[src/rtl/mmio_io_controller_if.sv]
// CPU data-port bus between the core and the MMIO controller.
// master = CPU/memory side, slave = controller side.
interface mmio_io_controller_if;
  logic [31:0] addr;
  logic [31:0] wdata;
  logic        write;
  logic [31:0] mem_rdata;
  logic        mem_write;
  logic [31:0] rdata;

  modport master (
    output addr, wdata, write, mem_rdata,
    input  rdata, mem_write
  );

  modport slave (
    input  addr, wdata, write, mem_rdata,
    output rdata, mem_write
  );
endinterface

[src/rtl/mmio_io_controller.sv]
// MMIO controller: data memory below IO_BASE, synced inputs, outputs, flags.
// Optional feature macro: SEG7_EN adds seg_out 7-seg decoders.
module mmio_io_controller #(
  parameter int ADDR_BITS = 8,
  parameter int IO_BASE   = 'hA0,
  parameter int N_IN      = 2,
  parameter int IN_W      = 5,
  parameter int N_OUT     = 3,
  parameter int OUT_W     = 14
) (
  input  logic                   clock,
  input  logic                   reset_bar,
  mmio_io_controller_if.slave    bus,
  input  logic [N_IN*IN_W-1:0]   io_in,
  output logic [N_OUT*OUT_W-1:0] io_out,
  output logic                   irq
`ifdef SEG7_EN
  ,
  output logic [N_OUT*14-1:0]    seg_out
`endif
);

  localparam int AW = ADDR_BITS;
  localparam logic [AW-1:0] BASE = AW'(IO_BASE);
  localparam int W_OUT  = 8;
  localparam int W_STAT = 16;
  localparam int W_MASK = 17;

  logic [AW-1:0] a;
  logic [AW-1:0] off;
  logic [AW-3:0] widx;
  logic          mem_sel;
  logic          io_wr;
  logic [31:0]   rd_io;

  logic [N_IN*IN_W-1:0]   s1_q, s1_d;
  logic [N_IN*IN_W-1:0]   s2_q, s2_d;
  logic [N_IN*IN_W-1:0]   prev_q, prev_d;
  logic [N_IN-1:0]        stat_q, stat_d;
  logic [N_IN-1:0]        mask_q, mask_d;
  logic [N_IN-1:0]        chg, w1c;
  logic [N_OUT*OUT_W-1:0] out_q, out_d;
  logic                   irq_q, irq_d;

  logic unused_bits;
  assign unused_bits = ^{bus.addr[31:AW], bus.addr[1:0],
                         bus.wdata, off[1:0]};

  assign a       = {bus.addr[AW-1:2], 2'b00};
  assign mem_sel = a < BASE;
  assign off     = a - BASE;
  assign widx    = off[AW-1:2];
  assign io_wr   = bus.write & ~mem_sel;

  assign bus.mem_write = bus.write & mem_sel;
  assign bus.rdata     = mem_sel ? bus.mem_rdata : rd_io;
  assign io_out        = out_q;
  assign irq           = irq_q;

  // Next state: sync chain, register writes, sticky flags, irq.
  always_comb begin
    s1_d   = io_in;
    s2_d   = s1_q;
    prev_d = s2_q;
    out_d  = out_q;
    mask_d = mask_q;
    w1c    = '0;
    chg    = '0;
    for (int k = 0; k < N_IN; k++)
      chg[k] = s2_q[k*IN_W +: IN_W] != prev_q[k*IN_W +: IN_W];
    for (int k = 0; k < N_OUT; k++)
      if (io_wr && int'(widx) == W_OUT + k)
        out_d[k*OUT_W +: OUT_W] = bus.wdata[OUT_W-1:0];
    if (io_wr && int'(widx) == W_MASK)
      mask_d = bus.wdata[N_IN-1:0];
    if (io_wr && int'(widx) == W_STAT)
      w1c = bus.wdata[N_IN-1:0];
    stat_d = chg | (stat_q & ~w1c);
    irq_d  = |(stat_q & mask_q);
  end

  // I/O register read mux; unmapped offsets read as zero.
  always_comb begin
    rd_io = '0;
    for (int k = 0; k < N_IN; k++)
      if (int'(widx) == k)
        rd_io = 32'(s2_q[k*IN_W +: IN_W]);
    for (int k = 0; k < N_OUT; k++)
      if (int'(widx) == W_OUT + k)
        rd_io = 32'(out_q[k*OUT_W +: OUT_W]);
    if (int'(widx) == W_STAT)
      rd_io = 32'(stat_q);
    if (int'(widx) == W_MASK)
      rd_io = 32'(mask_q);
  end

  // State registers, all cleared by the async reset.
  always_ff @(posedge clock or negedge reset_bar) begin
    if (!reset_bar) begin
      s1_q   <= '0;
      s2_q   <= '0;
      prev_q <= '0;
      stat_q <= '0;
      mask_q <= '0;
      out_q  <= '0;
      irq_q  <= 1'b0;
    end else begin
      s1_q   <= s1_d;
      s2_q   <= s2_d;
      prev_q <= prev_d;
      stat_q <= stat_d;
      mask_q <= mask_d;
      out_q  <= out_d;
      irq_q  <= irq_d;
    end
  end

`ifdef SEG7_EN
  function automatic logic [6:0] seg7(input logic [3:0] d);
    logic [6:0] s;
    case (d)
      4'd0:    s = 7'b0111111;
      4'd1:    s = 7'b0000110;
      4'd2:    s = 7'b1011011;
      4'd3:    s = 7'b1001111;
      4'd4:    s = 7'b1100110;
      4'd5:    s = 7'b1101101;
      4'd6:    s = 7'b1111101;
      4'd7:    s = 7'b0000111;
      4'd8:    s = 7'b1111111;
      4'd9:    s = 7'b1101111;
      default: s = 7'b0000000;
    endcase
    return ~s;
  endfunction

  // Two active-low digits of (out_k mod 100) per output channel.
  always_comb begin
    seg_out = '1;
    for (int k = 0; k < N_OUT; k++) begin
      logic [31:0] v;
      v = 32'(out_q[k*OUT_W +: OUT_W]) % 32'd100;
      seg_out[k*14 +: 7]   = seg7(4'(v % 32'd10));
      seg_out[k*14+7 +: 7] = seg7(4'(v / 32'd10));
    end
  end
`endif

endmodule

[src/flat_wrapper.sv]
// flat-port wrapper written by rule: the top's interface ports become plain ports
module mmio_io_controller_flat 
#(
  parameter int ADDR_BITS = 8,
  parameter int IO_BASE   = 'hA0,
  parameter int N_IN      = 2,
  parameter int IN_W      = 5,
  parameter int N_OUT     = 3,
  parameter int OUT_W     = 14
)
  (clock, reset_bar, io_in, io_out, irq, bus_addr, bus_wdata, bus_write, bus_mem_rdata, bus_rdata, bus_mem_write);
  mmio_io_controller_if bus_i ();
  input  logic clock;
  input  logic reset_bar;
  input  logic [N_IN*IN_W-1:0] io_in;
  output logic [N_OUT*OUT_W-1:0] io_out;
  output logic irq;
  input wire logic [$bits(bus_i.addr)-1:0] bus_addr;
  input wire logic [$bits(bus_i.wdata)-1:0] bus_wdata;
  input wire logic [$bits(bus_i.write)-1:0] bus_write;
  input wire logic [$bits(bus_i.mem_rdata)-1:0] bus_mem_rdata;
  output wire logic [$bits(bus_i.rdata)-1:0] bus_rdata;
  output wire logic [$bits(bus_i.mem_write)-1:0] bus_mem_write;
  assign bus_i.addr = bus_addr;
  assign bus_i.wdata = bus_wdata;
  assign bus_i.write = bus_write;
  assign bus_i.mem_rdata = bus_mem_rdata;
  assign bus_rdata = bus_i.rdata;
  assign bus_mem_write = bus_i.mem_write;
  mmio_io_controller #(.ADDR_BITS(ADDR_BITS), .IO_BASE(IO_BASE), .N_IN(N_IN), .IN_W(IN_W), .N_OUT(N_OUT), .OUT_W(OUT_W)) u_core (.clock(clock), .reset_bar(reset_bar), .bus(bus_i), .io_in(io_in), .io_out(io_out), .irq(irq));
endmodule
[config.mk]
export PLATFORM = asap7
export DESIGN_NAME = mmio_io_controller_flat
export DESIGN_NICKNAME = d
export VERILOG_FILES = /design/src/rtl/mmio_io_controller_if.sv /design/src/rtl/mmio_io_controller.sv /design/src/flat_wrapper.sv
export SDC_FILE = /design/constraint.sdc
export NUM_CORES = 1
export LEC_CHECK = 0
export ABC_CLOCK_PERIOD_IN_PS = 210
export BUFFER_PORTS_ARGS = -buffer_cell BUFx2_ASAP7_75t_R
export CAP_MARGIN = 20
export CORE_ASPECT_RATIO = 1.2
export CORE_MARGIN = 1
export CORE_UTILIZATION = 44
export CORNER = TC
export CTS_CLUSTER_SIZE = 28
export DETAILED_ROUTE_END_ITERATION = 8
export GPL_TIMING_DRIVEN = 0
export HOLD_SLACK_MARGIN = 3.0
export PLACE_DENSITY = 0.78
export SYNTH_ARGS = -nofsm -noshare
export SYNTH_HDL_FRONTEND = slang
export SYNTH_SLANG_ARGS = --single-unit
[constraint.sdc]
# times in ps, capacitances in fF
create_clock -name clock -period 210 [get_ports clock]
set_clock_uncertainty 15 [all_clocks]
set_input_delay 21 -clock clock [delete_from_list [all_inputs] [get_ports clock]]
set_output_delay 21 -clock clock [all_outputs]
set_load 10 [all_outputs]
Word level (Yosys, flattened, before mapping)
Index checks and enable logic that the tools add are counted.
{"block": "word_totals", "word_cells": 42, "in_bits": 109, "ff_bits": 77, "out_inout_bits": 76}
{"block": "classes", "reduce_logical": 7, "n_mux": 9, "order_cmp": 1, "n_eq_ne": 8, "addsub": 1, "bitwise": 7}
{"cell": "$mux 14", "n": 5}
{"cell": "$mux 32", "n": 1}
{"cell": "$eq 6x5->1 const B", "n": 3}
{"cell": "$eq 6x6->1 const B", "n": 2}
{"cell": "$mux 5", "n": 2}
{"cell": "$ne 5x5->1", "n": 2}
{"cell": "$lt 8x8->1 const B", "n": 1}
{"cell": "$sub 8x8->8 const B", "n": 1}
{"cell": "$eq 6x2->1 const B", "n": 1}
{"cell": "$logic_not 6->1", "n": 1}
{"cell": "$logic_and 1x1->1", "n": 5}
{"cell": "$and 2x2->2", "n": 2}
{"cell": "$and 1x1->1", "n": 2}
{"cell": "$mux 2", "n": 1}
{"cell": "$not 2->2", "n": 1}
{"cell": "$or 2x2->2", "n": 1}
{"cell": "$reduce_or 2->1", "n": 1}
{"cell": "$not 1->1", "n": 1}

Depth between registers and ports, before layout
Gate-level depths: netlist of the first run.
{"block": "logic_depth", "depth_word": 10, "ltp_mapped": 7, "depth_no_buf": 5}

Worst setup path before layout of the first run
OpenSTA, ideal clock, no wires.
{"block": "synth_path", "path_type": "input -> output", "startpoint": "input port bus_addr[2]", "endpoint": "output port bus_rdata[0]", "setup_slack_ps": -58.6, "t_required_ps": 174.0, "stages": 6, "n_path_buf": 2, "arrival_ps": 232.6, "path_cell_list": "OR2x2 -> OR5x1 -> BUFx3 -> BUFx2 -> OA21x2 -> NAND3x1"}
{"block": "synth_between", "elab_chain_len": 10, "word_cells_on_any_way": 17, "classes_between": "1 x add/sub; 1 x order compare; 6 x eq/ne; 8 x mux; 1 x reduce/logical"}
{"item": "start, declared", "line_no": "flat_wrapper.sv:18", "text": "input wire logic [$bits(bus_i.addr)-1:0] bus_addr;"}
{"item": "$sub 8x8->8", "line_no": "mmio_io_controller.sv:51", "text": "assign off = a - BASE;"}
{"item": "$logic_not 6->1", "line_no": "mmio_io_controller.sv:86", "text": "if (int'(widx) == k)"}
{"item": "$mux 5 (2 in series)", "line_no": "mmio_io_controller.sv:86"}
{"item": "$mux 14 (3 in series)", "line_no": "mmio_io_controller.sv:89", "text": "if (int'(widx) == W_OUT + k)"}
{"item": "$mux 14", "line_no": "mmio_io_controller.sv:91", "text": "if (int'(widx) == W_STAT)"}
{"item": "$mux 14", "line_no": "mmio_io_controller.sv:93", "text": "if (int'(widx) == W_MASK)"}
{"item": "$mux 32 (*)", "line_no": "mmio_io_controller.sv:56", "text": "assign bus.rdata = mem_sel ? bus.mem_rdata : rd_io;"}
{"item": "end, declared", "line_no": "flat_wrapper.sv:22", "text": "output wire logic [$bits(bus_i.rdata)-1:0] bus_rdata;"}
Mark *: on every way between the ends. The rest lies on a longest branch, timed or not.

Worst setup path in the final report of the first run
{"block": "layout_path", "startpoint": "register u_core.s2_q[6] (netlist: u_core.prev_d[6])", "endpoint": "output port bus_rdata[1]"}
{"block": "layout_between", "elab_chain_len": 7}
{"item": "start, declared", "line_no": "mmio_io_controller.sv:37", "text": "logic [N_IN*IN_W-1:0] s2_q, s2_d;"}
{"item": "start signal, assigned", "line_no": "mmio_io_controller.sv:101", "text": "s2_q <= '0;"}
{"item": "start signal, assigned", "line_no": "mmio_io_controller.sv:109", "text": "s2_q <= s2_d;"}
{"item": "$mux 5", "line_no": "mmio_io_controller.sv:86"}
{"item": "$mux 14 (3 in series)", "line_no": "mmio_io_controller.sv:89"}
{"item": "$mux 14", "line_no": "mmio_io_controller.sv:91"}
{"item": "$mux 14", "line_no": "mmio_io_controller.sv:93"}
{"item": "$mux 32", "line_no": "mmio_io_controller.sv:56"}
No other way between the ends.

==> results.md, run 1 <==
Clock network:
- Buffers inserted during clock tree synthesis total 9.
- The tree built by TritonCTS fans out to 77 sinks.
- At the later pin of the worst-skew pair, clock insertion delay measures 63 ps.
- The register clock-pin slew on the reported worst setup and hold paths is 24 ps.
- The CTS tree is built.
- The clock passes through at most 2 buffers.
- The tree is rooted in a BUFx4_ASAP7_75t_R.
- The H-tree was split into 3 levels.

Global route:
- The wire length of the first global-routing pass is 2650 um.
- The number of global-route vias before repair is 5280.
- The maximum number of pins on one net before global-route repair is 24.
- Global routing used 12.3% of the available tracks.
- For this run the aggregate overflow at the end of global routing stands at 0.

Floorplanning:
- The number of placement rows is 44.
- The die is 12.1 um wide.
- The floorplan step defined a core boundary enclosing 120 um^2.
- The top-level I/O count is 185.
- The initial core utilization is 45.3%.
- The full die area is 172 um^2.
- The floorplan die height is 14.2 um.

Placed design:
- The placed instances occupy a cell area of 72.8 um^2.
- The final HPWL from detailed placement is 1040 um.
- Routability-driven placement finished with a final weighted congestion of 0.559.
- During placement, the flow inserted port buffers numbering 140.

Yosys:
- The number of warnings printed during yosys synthesis is 1.
- Counting flops and latches in the post-synthesis netlist gives 77.
- Summing the sequential cell areas from Yosys gives 53.7% of the chip area.
- The cell area after synthesis is 54.3 um^2.
- The number of unique standard cell types used by synthesis is 28.
- The number of standard cells after synthesis is 370.
- The post-synthesis share of cell area spent on full adders, half adders and majority gates is 0%.
- The parity-gate share of the synthesized area counting xor and xnor cells is 2.95%.
- Each instance of the synthesized netlist takes up on average 0.147 um^2.
- After Yosys synthesis, and, or, nand and nor cells account for 16.8% of the synthesized area.
- The dominant combinational cell family by area after synthesis is compound AO/OA/AOI/OAI gates.
- Summing the areas of all compound-gate instances in the mapped netlist gives 17.1% of the synthesized area.

Worst hold path:
- In this run the worst hold path is classified as in -> reg.

Routing:
- The detailed-route via count is 5438.
- Once detail routing completed, the nets flagged for antenna violations numbered 0.
- Summed over all layers, the routed wires come to 1870 um.
- The count of TritonRoute iterations in the first routing pass is 4.
- The remaining design rule violation count is 0.
- Dividing the detail-routed wire length by the instance count gives 2.11 um.
- In the routed layout, each cell is associated on average with a via count of 6.13.
- The initial DRC count is 78.

Flow run:
- Across the run, the number of max-cap violations was 0.

Worst setup path:
- Together, buffers and inverters on the worst path number 1.
- The master of the slowest instance on the critical path is DFFASRHQNx1_ASAP7_75t_R.
- The startpoint class of the critical path is a flip-flop.
- The worst endpoint required time is 174 ps.
- The kind of cell with the highest combined delay along the critical path is flip-flops.
- The category of the most critical setup path is reg -> out.
- The signal on the critical path passes through OR3x1 -> OA211x2 -> NAND3x2 -> BUFx6f.
- The worst path arrival time is 246 ps.
- Of all nets on the critical path, the largest fanout is 2.
- The kind of end point of the critical path is an output port.
- The critical path's largest stage delay is 66 ps.

STA:
- The worst hold-check slack is 8.88 ps.
- The worst path setup slack after routing is -72.2 ps.
- Dividing the final minimum period by the clock period gives 134%.
- Setup violations remaining at the end of the flow were counted as 58.
- The maximum frequency from static timing analysis is 3540 MHz.
- Setup repair after global routing could not meet its margin everywhere.
- Headroom to the max-slew limit came out at 75.4%.
- The number of hold-slack violations in the final timing report was 0.
- Subtracting the final worst setup slack from the clock period gives 282 ps.
- The number of max-slew violations in the final report is 0.
- The slew of the pin with the lowest slew margin is 78.6 ps.

Cells and area:
- The antenna diode instance count is 0.
- The proportion of layout cells with a drive suffix above 1 is 60.6%.
- The share of the core filled with cells in the final layout is 81.8%.
- The final design instance area without fill is 98.1 um^2.
- In the layout the commonest cells are BUFx2_ASAP7_75t_R (156), BUFx3_ASAP7_75t_R (99), BUFx6f_ASAP7_75t_R (87), DFFASRHQNx1_ASAP7_75t_R (77), TIEHIx1_ASAP7_75t_R (77).
- Leaving out fill and tap cells, the most frequent cell in the layout is BUFx2_ASAP7_75t_R.
- The number of nets in the layout is 904.
- The area growth from synthesis to layout is 80.6%.

Pwr:
- Across the VDD grid, the largest voltage drop is 7.75 mV.
- Dividing total power by cell area gives a power density of 16500 mW/mm^2.
- The total leakage power is 88.9 nW.
- The total power is 1.62 mW.

Outcome:
- The flow ran to the end, but the final reports show violations.
- The checks that failed: negative setup slack.
## worst register-to-register path, stage delays in order (launching register included)
cell and delay, ps:
DFFASRHQNx1_ASAP7_75t_R 71, BUFx3_ASAP7_75t_R 27, XNOR2x2_ASAP7_75t_R 28, AND5x1_ASAP7_75t_R 45, OAI21x1_ASAP7_75t_R 15
## sequential cells by signal (all words and copies together), names as in the netlist
| signal | count |
|---|---|
| u_core.io_out | 42 |
| u_core.prev_d | 10 |
| u_core.prev_q | 10 |
| u_core.s1_q | 10 |
| u_core.mask_q | 2 |
| u_core.stat_q | 2 |
| u_core.irq | 1 |
## final cells by class
cell class	instances	area (um^2)
Sequential cell	77	29.2
Multi-Input combinational cell	192	21.5
Buffer	15	2.51
Tie cell	77	3.37
Clock buffer	12	1.47
Tap cell	88	2.57
Clock inverter	3	0.219
Fill cell	438	21.8
Inverter	85	4.37
Timing Repair Buffer	338	33.0
## stage by stage
stage          worst slack [ps]  TNS, ps  cells
2_1_floorplan             -20.0     -354    446
3_3_place_gp              -80.5    -3083    674
3_5_place_dp              -84.1    -3231    677
6_report                  -72.2    -1157    887
4_1_cts                   -72.9    -1012    858
5_1_grt                   -80.3    -1502    887
## synth_stat cells
library cell	n	area (um^2)
NOR2x2_ASAP7_75t_R	1	0.146
DFFASRHQNx1_ASAP7_75t_R	77	29.2
BUFx12f_ASAP7_75t_R	1	0.262
AND5x1_ASAP7_75t_R	3	0.350
OA222x2_ASAP7_75t_R	14	2.45
OR5x1_ASAP7_75t_R	2	0.233
OA21x2_ASAP7_75t_R	11	1.12
AO32x1_ASAP7_75t_R	3	0.350
NAND2x1_ASAP7_75t_R	9	0.787
INVx1_ASAP7_75t_R	85	3.72
AO21x1_ASAP7_75t_R	35	3.06
OA33x2_ASAP7_75t_R	1	0.146
AND2x2_ASAP7_75t_R	19	1.66
BUFx3_ASAP7_75t_R	5	0.437
OR2x2_ASAP7_75t_R	2	0.175
OR4x1_ASAP7_75t_R	3	0.306
NOR2x1_ASAP7_75t_R	42	3.67
AND4x1_ASAP7_75t_R	5	0.510
AND3x1_ASAP7_75t_R	2	0.175
TIEHIx1_ASAP7_75t_R	1	0.0437
BUFx2_ASAP7_75t_R	9	0.656
OAI21x1_ASAP7_75t_R	11	1.28
OR3x1_ASAP7_75t_R	9	0.787
AO21x2_ASAP7_75t_R	6	0.612
NAND3x1_ASAP7_75t_R	2	0.321
OAI22x1_ASAP7_75t_R	1	0.146
OA211x2_ASAP7_75t_R	1	0.117
XNOR2x2_ASAP7_75t_R	10	1.60
## cell families (layout without fill, tap and decap cells)
family	after synthesis	after routing
xor+xnor	10	10
compound gates	83	83
simple gates	99	99
buf+inv	100	453
flops	77	77
other cells	1	77
## path summary, 6_finish.rpt
path | from | endpoint | slack (ps) | cells after the start
worst max-delay path | u_core.prev_d[6]$_DFF_PN0_ | bus_rdata[1] | -72 | 4
worst min-delay path | io_in[3] | u_core.s1_q[3]$_DFF_PN0_ | 9 | 5
worst max register to register | u_core.prev_d[7]$_DFF_PN0_ | u_core.stat_q[1]$_DFF_PN0_ | 2 | 4
worst min register to register | u_core.s1_q[6]$_DFF_PN0_ | u_core.prev_d[6]$_DFF_PN0_ | 26 | 1
max in group asynchronous | reset_bar | u_core.io_out[3]$_DFFE_PN0P_ | 75 | 7
min in group asynchronous | reset_bar | u_core.s1_q[9]$_DFF_PN0_ | 11 | 5
## metal layers
layer  GRT usage (%)  part of all wire, %  up-vias  wire length, um
M4              4.11                   12       87              234
M5              4.43                  4.6        0               86
M7                 0                    0        -                0
M3              28.1                   54      537             1010
M1                 -                    -     1962                -
M6                 0                    0        0                0
M2              23.1                   29     2852              538
## report_power, final
group          total (mW)  switching, mW  internal [mW]
combinational       0.846          0.449          0.396
sequential          0.494         0.0462          0.447
clock               0.283          0.148          0.134
## repair_timing
action,4_1_cts,5_1_grt
pin swaps,18,5
hold endpoints to repair,88,2
setup endpoints to repair,75,82
resized for setup,254,50
cloned,2,1
hold buffers,95,1
setup buffers,69,34
(Power assumes the default switching activity.)
==> run 2, diff against run 1 <==
CORE_ASPECT_RATIO = unset   (was 1.2)
CTS_CLUSTER_SIZE = 30   (was 28)
==> results.md, run 2 (synthesis results as in run 1) <==
Placed design:
- The final HPWL from detailed placement is 1030 um.
- The congestion estimate from routability-driven global placement came to 0.576.
- Once placement completed, the tool counted placed cells totaling 668.
- Buffers placed on the I/O ports in this run total 140.
- The worst-case setup slack after placement is -81.4 ps.
- The placement-stage cell area is 72.3 um^2.

STA:
- Dividing the final minimum period by the clock period gives 134%.
- The number of hold-slack violations in the final timing report is 0.
- The number of max-slew violations in the final report came to 0.
- Setup repair after global routing could not meet its margin everywhere.
- The relative slew slack is 65.9%.
- Timing would allow up to 3560 MHz.
- The worst hold-check slack is 7.32 ps.
- The worst path setup slack after routing is -70.6 ps.
- The setup violation total in the final timing report is 62.
- The routed design could run at a clock period as short as 281 ps.
- Summed over all failing endpoints, the final setup total negative slack is -1192 ps.
- The slew of the pin with the lowest slew margin is 109 ps.

Worst hold path:
- The path type of the worst min-delay path is in -> reg.

Worst setup path:
- The kind of end point of the critical path is an output port.
- The maximum fanout along the worst path is 2.
- The worst endpoint required time is 174 ps.
- STA puts the critical path data arrival time at 245 ps.
- The worst setup path is of the reg -> out kind.
- The startpoint class of the critical path is a flip-flop.

Cells and area:
- The number of nets in the layout is 907.
- The number of flip-flops under the largest register name is 42.
- The share of the core filled with cells in the final layout is 83.9%.
- With fillers left out, the area of the finished cells amounts to 100 um^2.
- The proportion of layout cells with a drive suffix above 1 is 61.1%.
- The most frequent standard cell in the layout excluding fill and tap cells is BUFx2_ASAP7_75t_R.
- The antenna diode instance count is 0.
- From synthesis to final layout, the design area changed by 84.7%.
- In the layout the commonest cells are BUFx2_ASAP7_75t_R (159), BUFx3_ASAP7_75t_R (105), DFFASRHQNx1_ASAP7_75t_R (77), TIEHIx1_ASAP7_75t_R (77), BUFx6f_ASAP7_75t_R (65).
- After the flow finishes, the layout carries non-filler instances totaling 883.

Floorplanning:
- After floorplanning, the core was sized to cover 120 um^2.
- In this run the horizontal extent of the chip is 13.1 um.
- The initial core utilization is 45.4%.
- The floorplan die height is 13.1 um.
- The number of placement rows is 40.
- During I/O placement, the number of pins put on the boundary was 185.
- The die covers 172 um^2.

Global route:
- The maximum number of pins on one net before global-route repair is 33.
- The global routing usage summed across all routing layers is 13.1%.
- Global routing finished with a remaining overflow of 0.
- The number of global-route vias before repair is 5428.
- The first global-routing pass estimated 2870 um of wire.

Clock network:
- Buffers inserted during clock tree synthesis total 9.
- The number of clock sinks is 77.
- Counting along the longest clock path gives a buffer depth of 2.
- The clock tree synthesis step divided the H-tree into 3 levels.
- The register clock-pin slew on the reported worst setup and hold paths is 26 ps.
- The clock root buffer is BUFx4_ASAP7_75t_R.
- The source-to-sink clock delay at the later pin of the worst-skew pair is 64 ps.
- TritonCTS built the clock tree.

Routing:
- The first TritonRoute pass finished after 4 iterations.
- Dividing the detail-routed via count by the number of cells gives 6.51.
- The initial DRC count is 131.
- The number of nets with antenna violations after routing is 0.
- The average wire per cell in the routed design is 2.29 um.
- For this run, design rule violations remaining after detail routing come to 0.
- After detailed routing, the total wire length is 2030 um.
- For this block, the via count after detailed routing is 5749.

Pwr:
- The design draws 1.67 mW.
- Power spread over the standard cell area amounts to 16600 mW/mm^2.
- IR analysis of the VDD net gives a maximum drop of 12.8 mV.
- In this run the static leakage power is 92.7 nW.

Outcome:
- The checks that failed: negative setup slack.
- The run finished, with violations left.

Flow run:
- Max-cap violations in this run came to 0.
## run 2: cell types whose count changed in the layout (fill, tap and decap cells not counted), sizes merged
cell	before	now
BUF	365	368
INV	88	89
## run 2: area by class of cell
| class | count | area [um^2] |
|---|---|---|
| Sequential cell | 77 | 29.2 |
| Timing Repair Buffer | 341 | 34.5 |
| Multi-Input combinational cell | 192 | 22.1 |
| Buffer | 15 | 2.62 |
| Tap cell | 80 | 2.33 |
| Fill cell | 401 | 19.2 |
| Clock inverter | 4 | 0.335 |
| Inverter | 85 | 4.43 |
| Clock buffer | 12 | 1.50 |
| Tie cell | 77 | 3.37 |
## run 2: critical path: stages (launching register included)
cell                     delay (ps)
DFFASRHQNx1_ASAP7_75t_R          65
OR3x1_ASAP7_75t_R                32
OA211x2_ASAP7_75t_R              41
NAND3x2_ASAP7_75t_R              15
BUFx6f_ASAP7_75t_R               25
## run 2: layer usage
layer	wire, um	part of all wire, %	up-vias	GRT usage [%]
M1	-	-	1969	-
M2	571	28	3012	26.8
M3	1060	52	650	29.1
M4	278	14	118	2.92
M5	112	5.5	0	4.54
M6	0	0	0	0
M7	0	0	-	0
## run 2: final timing paths
check,startpoint,end,cells past startpoint,slack (ps)
min in group asynchronous,reset_bar,u_core.s1_q[7]$_DFF_PN0_,6,13
worst min-delay path,bus_write,u_core.stat_q[1]$_DFF_PN0_,4,7
worst max-delay path,u_core.prev_d[6]$_DFF_PN0_,bus_rdata[1],4,-71
worst max register to register,u_core.prev_d[9]$_DFF_PN0_,u_core.stat_q[1]$_DFF_PN0_,5,3
max in group asynchronous,reset_bar,u_core.io_out[19]$_DFFE_PN0P_,7,108
worst min register to register,u_core.s1_q[0]$_DFF_PN0_,u_core.prev_d[0]$_DFF_PN0_,1,28
## run 2: power breakdown
| group | switching, mW | internal, mW | total [mW] | leakage [nW] |
|---|---|---|---|---|
| Combinational | 0.461 | 0.414 | 0.875 | 76.0 |
| Clock | 0.162 | 0.142 | 0.304 | 2.31 |
| Sequential | 0.0441 | 0.447 | 0.491 | 14.4 |
| Total | 0.667 | 1.00 | 1.67 | 92.7 |
## run 2: what timing repair did
| item | 4_1_cts | 5_1_grt |
|---|---|---|
| setup buffers | 81 | 32 |
| hold buffers | 97 | 0 |
| resized for setup | 273 | 46 |
| cloned | 2 | 0 |
| setup endpoints to repair | 75 | 74 |
| pin swaps | 21 | 12 |
| hold endpoints to repair | 82 | 0 |
==> run 3, diff against run 2 <==
CORE_UTILIZATION = 39   (was 44)
PLACE_DENSITY = 0.7   (was 0.78)
==> results.md, run 3 (synthesis results as in run 1) <==
Outcome:
- The flow ran to the end, but the final reports show violations.
- The final reports fail on negative setup slack.

Floorplanning:
- The initial core utilization is 39.7%.
- From left edge to right edge, the die measures 13.8 um.
- The placeable core region is 137 um^2.
- The number of placement rows is 43.
- From bottom edge to top edge, the die measures 13.8 um.
- The top-level I/O count is 185.
- The die covers 190 um^2.

STA:
- The setup violation total in the final timing report is 57.
- The accumulated negative setup slack is -1049 ps.
- Static timing analysis puts the maximum clock frequency at 3570 MHz.
- The number of max-slew violations in the final report is 0.
- Setup slack on the critical path of the routed design comes to -70.3 ps.
- The slew of the pin with the lowest slew margin is 75.8 ps.
- The worst pin sits at a relative slew slack of 76.3%.
- The number of hold-slack violations in the final timing report is 0.
- The worst path in the final design needs a cycle of 280 ps, including I/O delays and setup.
- Dividing the final minimum period by the clock period gives 133%.
- Setup repair after global routing could not meet its margin everywhere.

Routing:
- After detailed routing, the number of vias per cell comes to 6.04.
- The detailed-route via count is 5287.
- The final wirelength is 1710 um.
- The average wire per cell in the routed design is 1.96 um.
- The count of TritonRoute iterations in the first routing pass is 4.
- The number of nets with antenna violations after routing is 0.
- The initial DRC count is 148.
- After detailed routing, the number of remaining DRC violations is 0.

Cells and area:
- In the final layout, the share of cells above drive strength 1 is 59.8%.
- Leaving out fill and tap cells, the most frequent cell in the layout is BUFx2_ASAP7_75t_R.
- The multi-input gate area in the final layout is 21.0 um^2.
- 0 antenna diodes ended up in the layout.
- After the last flow step, the layout net total stands at 893.
- The post-synthesis to final-layout area growth is 75.6%.
- The filler cells instantiated in the layout total 591.
- The top cell types in the final layout, fill and taps aside, are BUFx2_ASAP7_75t_R (164), BUFx3_ASAP7_75t_R (96), DFFASRHQNx1_ASAP7_75t_R (77), TIEHIx1_ASAP7_75t_R (77), BUFx6f_ASAP7_75t_R (76).
- The sequential cells in the finished layout cover a total of 29.2 um^2.
- The final standard cell count with taps included and fillers excluded is 875.
- The register with the most flip-flops in the layout has 42 of them.

Worst setup path:
- The worst setup path is captured at an output port.
- The worst endpoint required time is 174 ps.
- The category of the most critical setup path is reg -> out.
- On the critical path, the stage with the largest delay is an instance of DFFASRHQNx1_ASAP7_75t_R.
- On the worst path, the slowest cell contributes a delay of 65 ps.
- The maximum fanout along the worst path is 2.
- The critical path goes through OR3x1 -> OA211x2 -> NAND3x2 -> BUFx6f.
- The startpoint class of the critical path is a flip-flop.
- STA puts the critical path data arrival time at 244 ps.

Pwr:
- The share of total power dissipated in the clock network is 17.8%.
- The power per cell area is 16700 mW/mm^2.
- The analysis attributes to cell leakage a power of 83.6 nW.
- The largest vdd supply drop is 8.29 mV.
- The switching share of power is 39.2%.
- Sequential cells burn 30.8% of the power.
- The internal power is 0.971 mW.
- The analysis attributes to net switching a power of 0.625 mW.
- The share of total power dissipated in combinational logic is 51.5%.

Clock network:
- The clock passes through at most 2 buffers.
- The clock buffer count from CTS is 9.
- The number of clock sinks is 77.
- The source-to-sink clock delay at the later pin of the worst-skew pair is 62 ps.
- The register clock-pin slew on the reported worst setup and hold paths is 23 ps.
- The clock tree synthesis step divided the H-tree into 3 levels.
- The clock root buffer is BUFx4_ASAP7_75t_R.
- TritonCTS built the clock tree.

Placed design:
- After legalization and detailed placement, the total HPWL measured 1030 um.
- The final weighted congestion of routability-driven global placement is 0.581.
- During placement, the flow inserted port buffers numbering 140.
- In this run, placement finished with an instance count of 675.

Global route:
- The maximum number of pins on one net before global-route repair is 32.
- The overall overflow remaining after global route is 0.
- The number of global-route vias before repair came to 5121.
- In the global route stage, overall resource usage came out at 10.9%.
- The first global-routing pass estimated 2610 um of wire.

Worst hold path:
- The worst hold path belongs to the class in -> reg.

Flow run:
- Max-cap violations in this run came to 0.
## run 3: cell count changes in the layout (fill, tap and decap cells not counted), sizes merged
cell	previous run	this run
BUF	368	358
INV	89	85
## run 3: power by group through the flow
stage,Clock (mW),Sequential [mW],Combinational (mW)
final,0.284,0.491,0.822
after global placement,0,0.520,0.511
after CTS,0.283,0.490,0.789
after detailed placement,0,0.520,0.519
after global routing,0.299,0.494,0.842
after floorplan,0,0.510,0.396
## run 3: final timing paths
path                            cells past startpoint                          start  slack (ps)                       endpoint
worst max register to register                      6  u_core.io_out[21]$_DFFE_PN0P_           9  u_core.io_out[21]$_DFFE_PN0P_
worst min-delay path                                4                    bus_addr[6]           7   u_core.mask_q[1]$_DFFE_PN0P_
max in group asynchronous                           9                      reset_bar          51  u_core.io_out[13]$_DFFE_PN0P_
min in group asynchronous                           6                      reset_bar          13       u_core.s1_q[8]$_DFF_PN0_
worst max-delay path                                4     u_core.stat_q[1]$_DFF_PN0_         -70                   bus_rdata[1]
worst min register to register                      1       u_core.s1_q[9]$_DFF_PN0_          27     u_core.prev_d[9]$_DFF_PN0_
## run 3: worst max-delay path: cells and delay by family (launching register included)
| kind | cells | cell delay, ps |
|---|---|---|
| AOI/OAI and AO/OA | 1 | 43 |
| buffers and inverters | 1 | 25 |
| DFF | 1 | 65 |
| and+or+nand+nor | 2 | 46 |
## run 3: per-stage QoR
stage                     utilization [%]  total power [mW]  setup WS (ps)  area, um^2  hold slack, ps
final                                69.8              1.60          -70.3        95.4            7.15
after global routing                 69.8              1.64          -78.4        95.4            4.74
after CTS                            68.7              1.56          -71.1        93.9            5.52
after detailed placement             53.3              1.04          -83.2        72.8            2.56
after global placement               52.6              1.03          -81.3        71.9            11.4
after floorplan                         -             0.906          -20.0        59.2           -15.2
## run 3: per-layer routing
| metal | up-vias | share of wire, % | GRT usage [%] | wire, um |
|---|---|---|---|---|
| M1 | 1941 | - | - | - |
| M2 | 2802 | 31 | 22.3 | 524 |
| M3 | 461 | 51 | 23.4 | 881 |
| M4 | 83 | 13 | 2.93 | 216 |
| M5 | 0 | 5.4 | 4.50 | 92 |
| M6 | 0 | 0 | 0 | 0 |
| M7 | - | 0 | 0 | 0 |
## run 3: timing repair
| item | in CTS | in global routing |
|---|---|---|
| gates cloned | 2 | 0 |
| hold endpoints to repair | 116 | 0 |
| pin swaps | 18 | 10 |
| hold buffers | 94 | 0 |
| setup buffers | 75 | 17 |
| endpoints found under the setup margin | 75 | 69 |
| resized for setup | 251 | 10 |
## run 3: area by class of cell
type                    instances  area share [%]
repair buffers                327            32.5
multi-input cells             192            22.0
tie cells                      77            3.53
well taps                      86            2.63
flip-flops and latches         77            30.6
plain buffers                  15            2.42
inverters                      85            4.54
clock buffers                  16            1.77
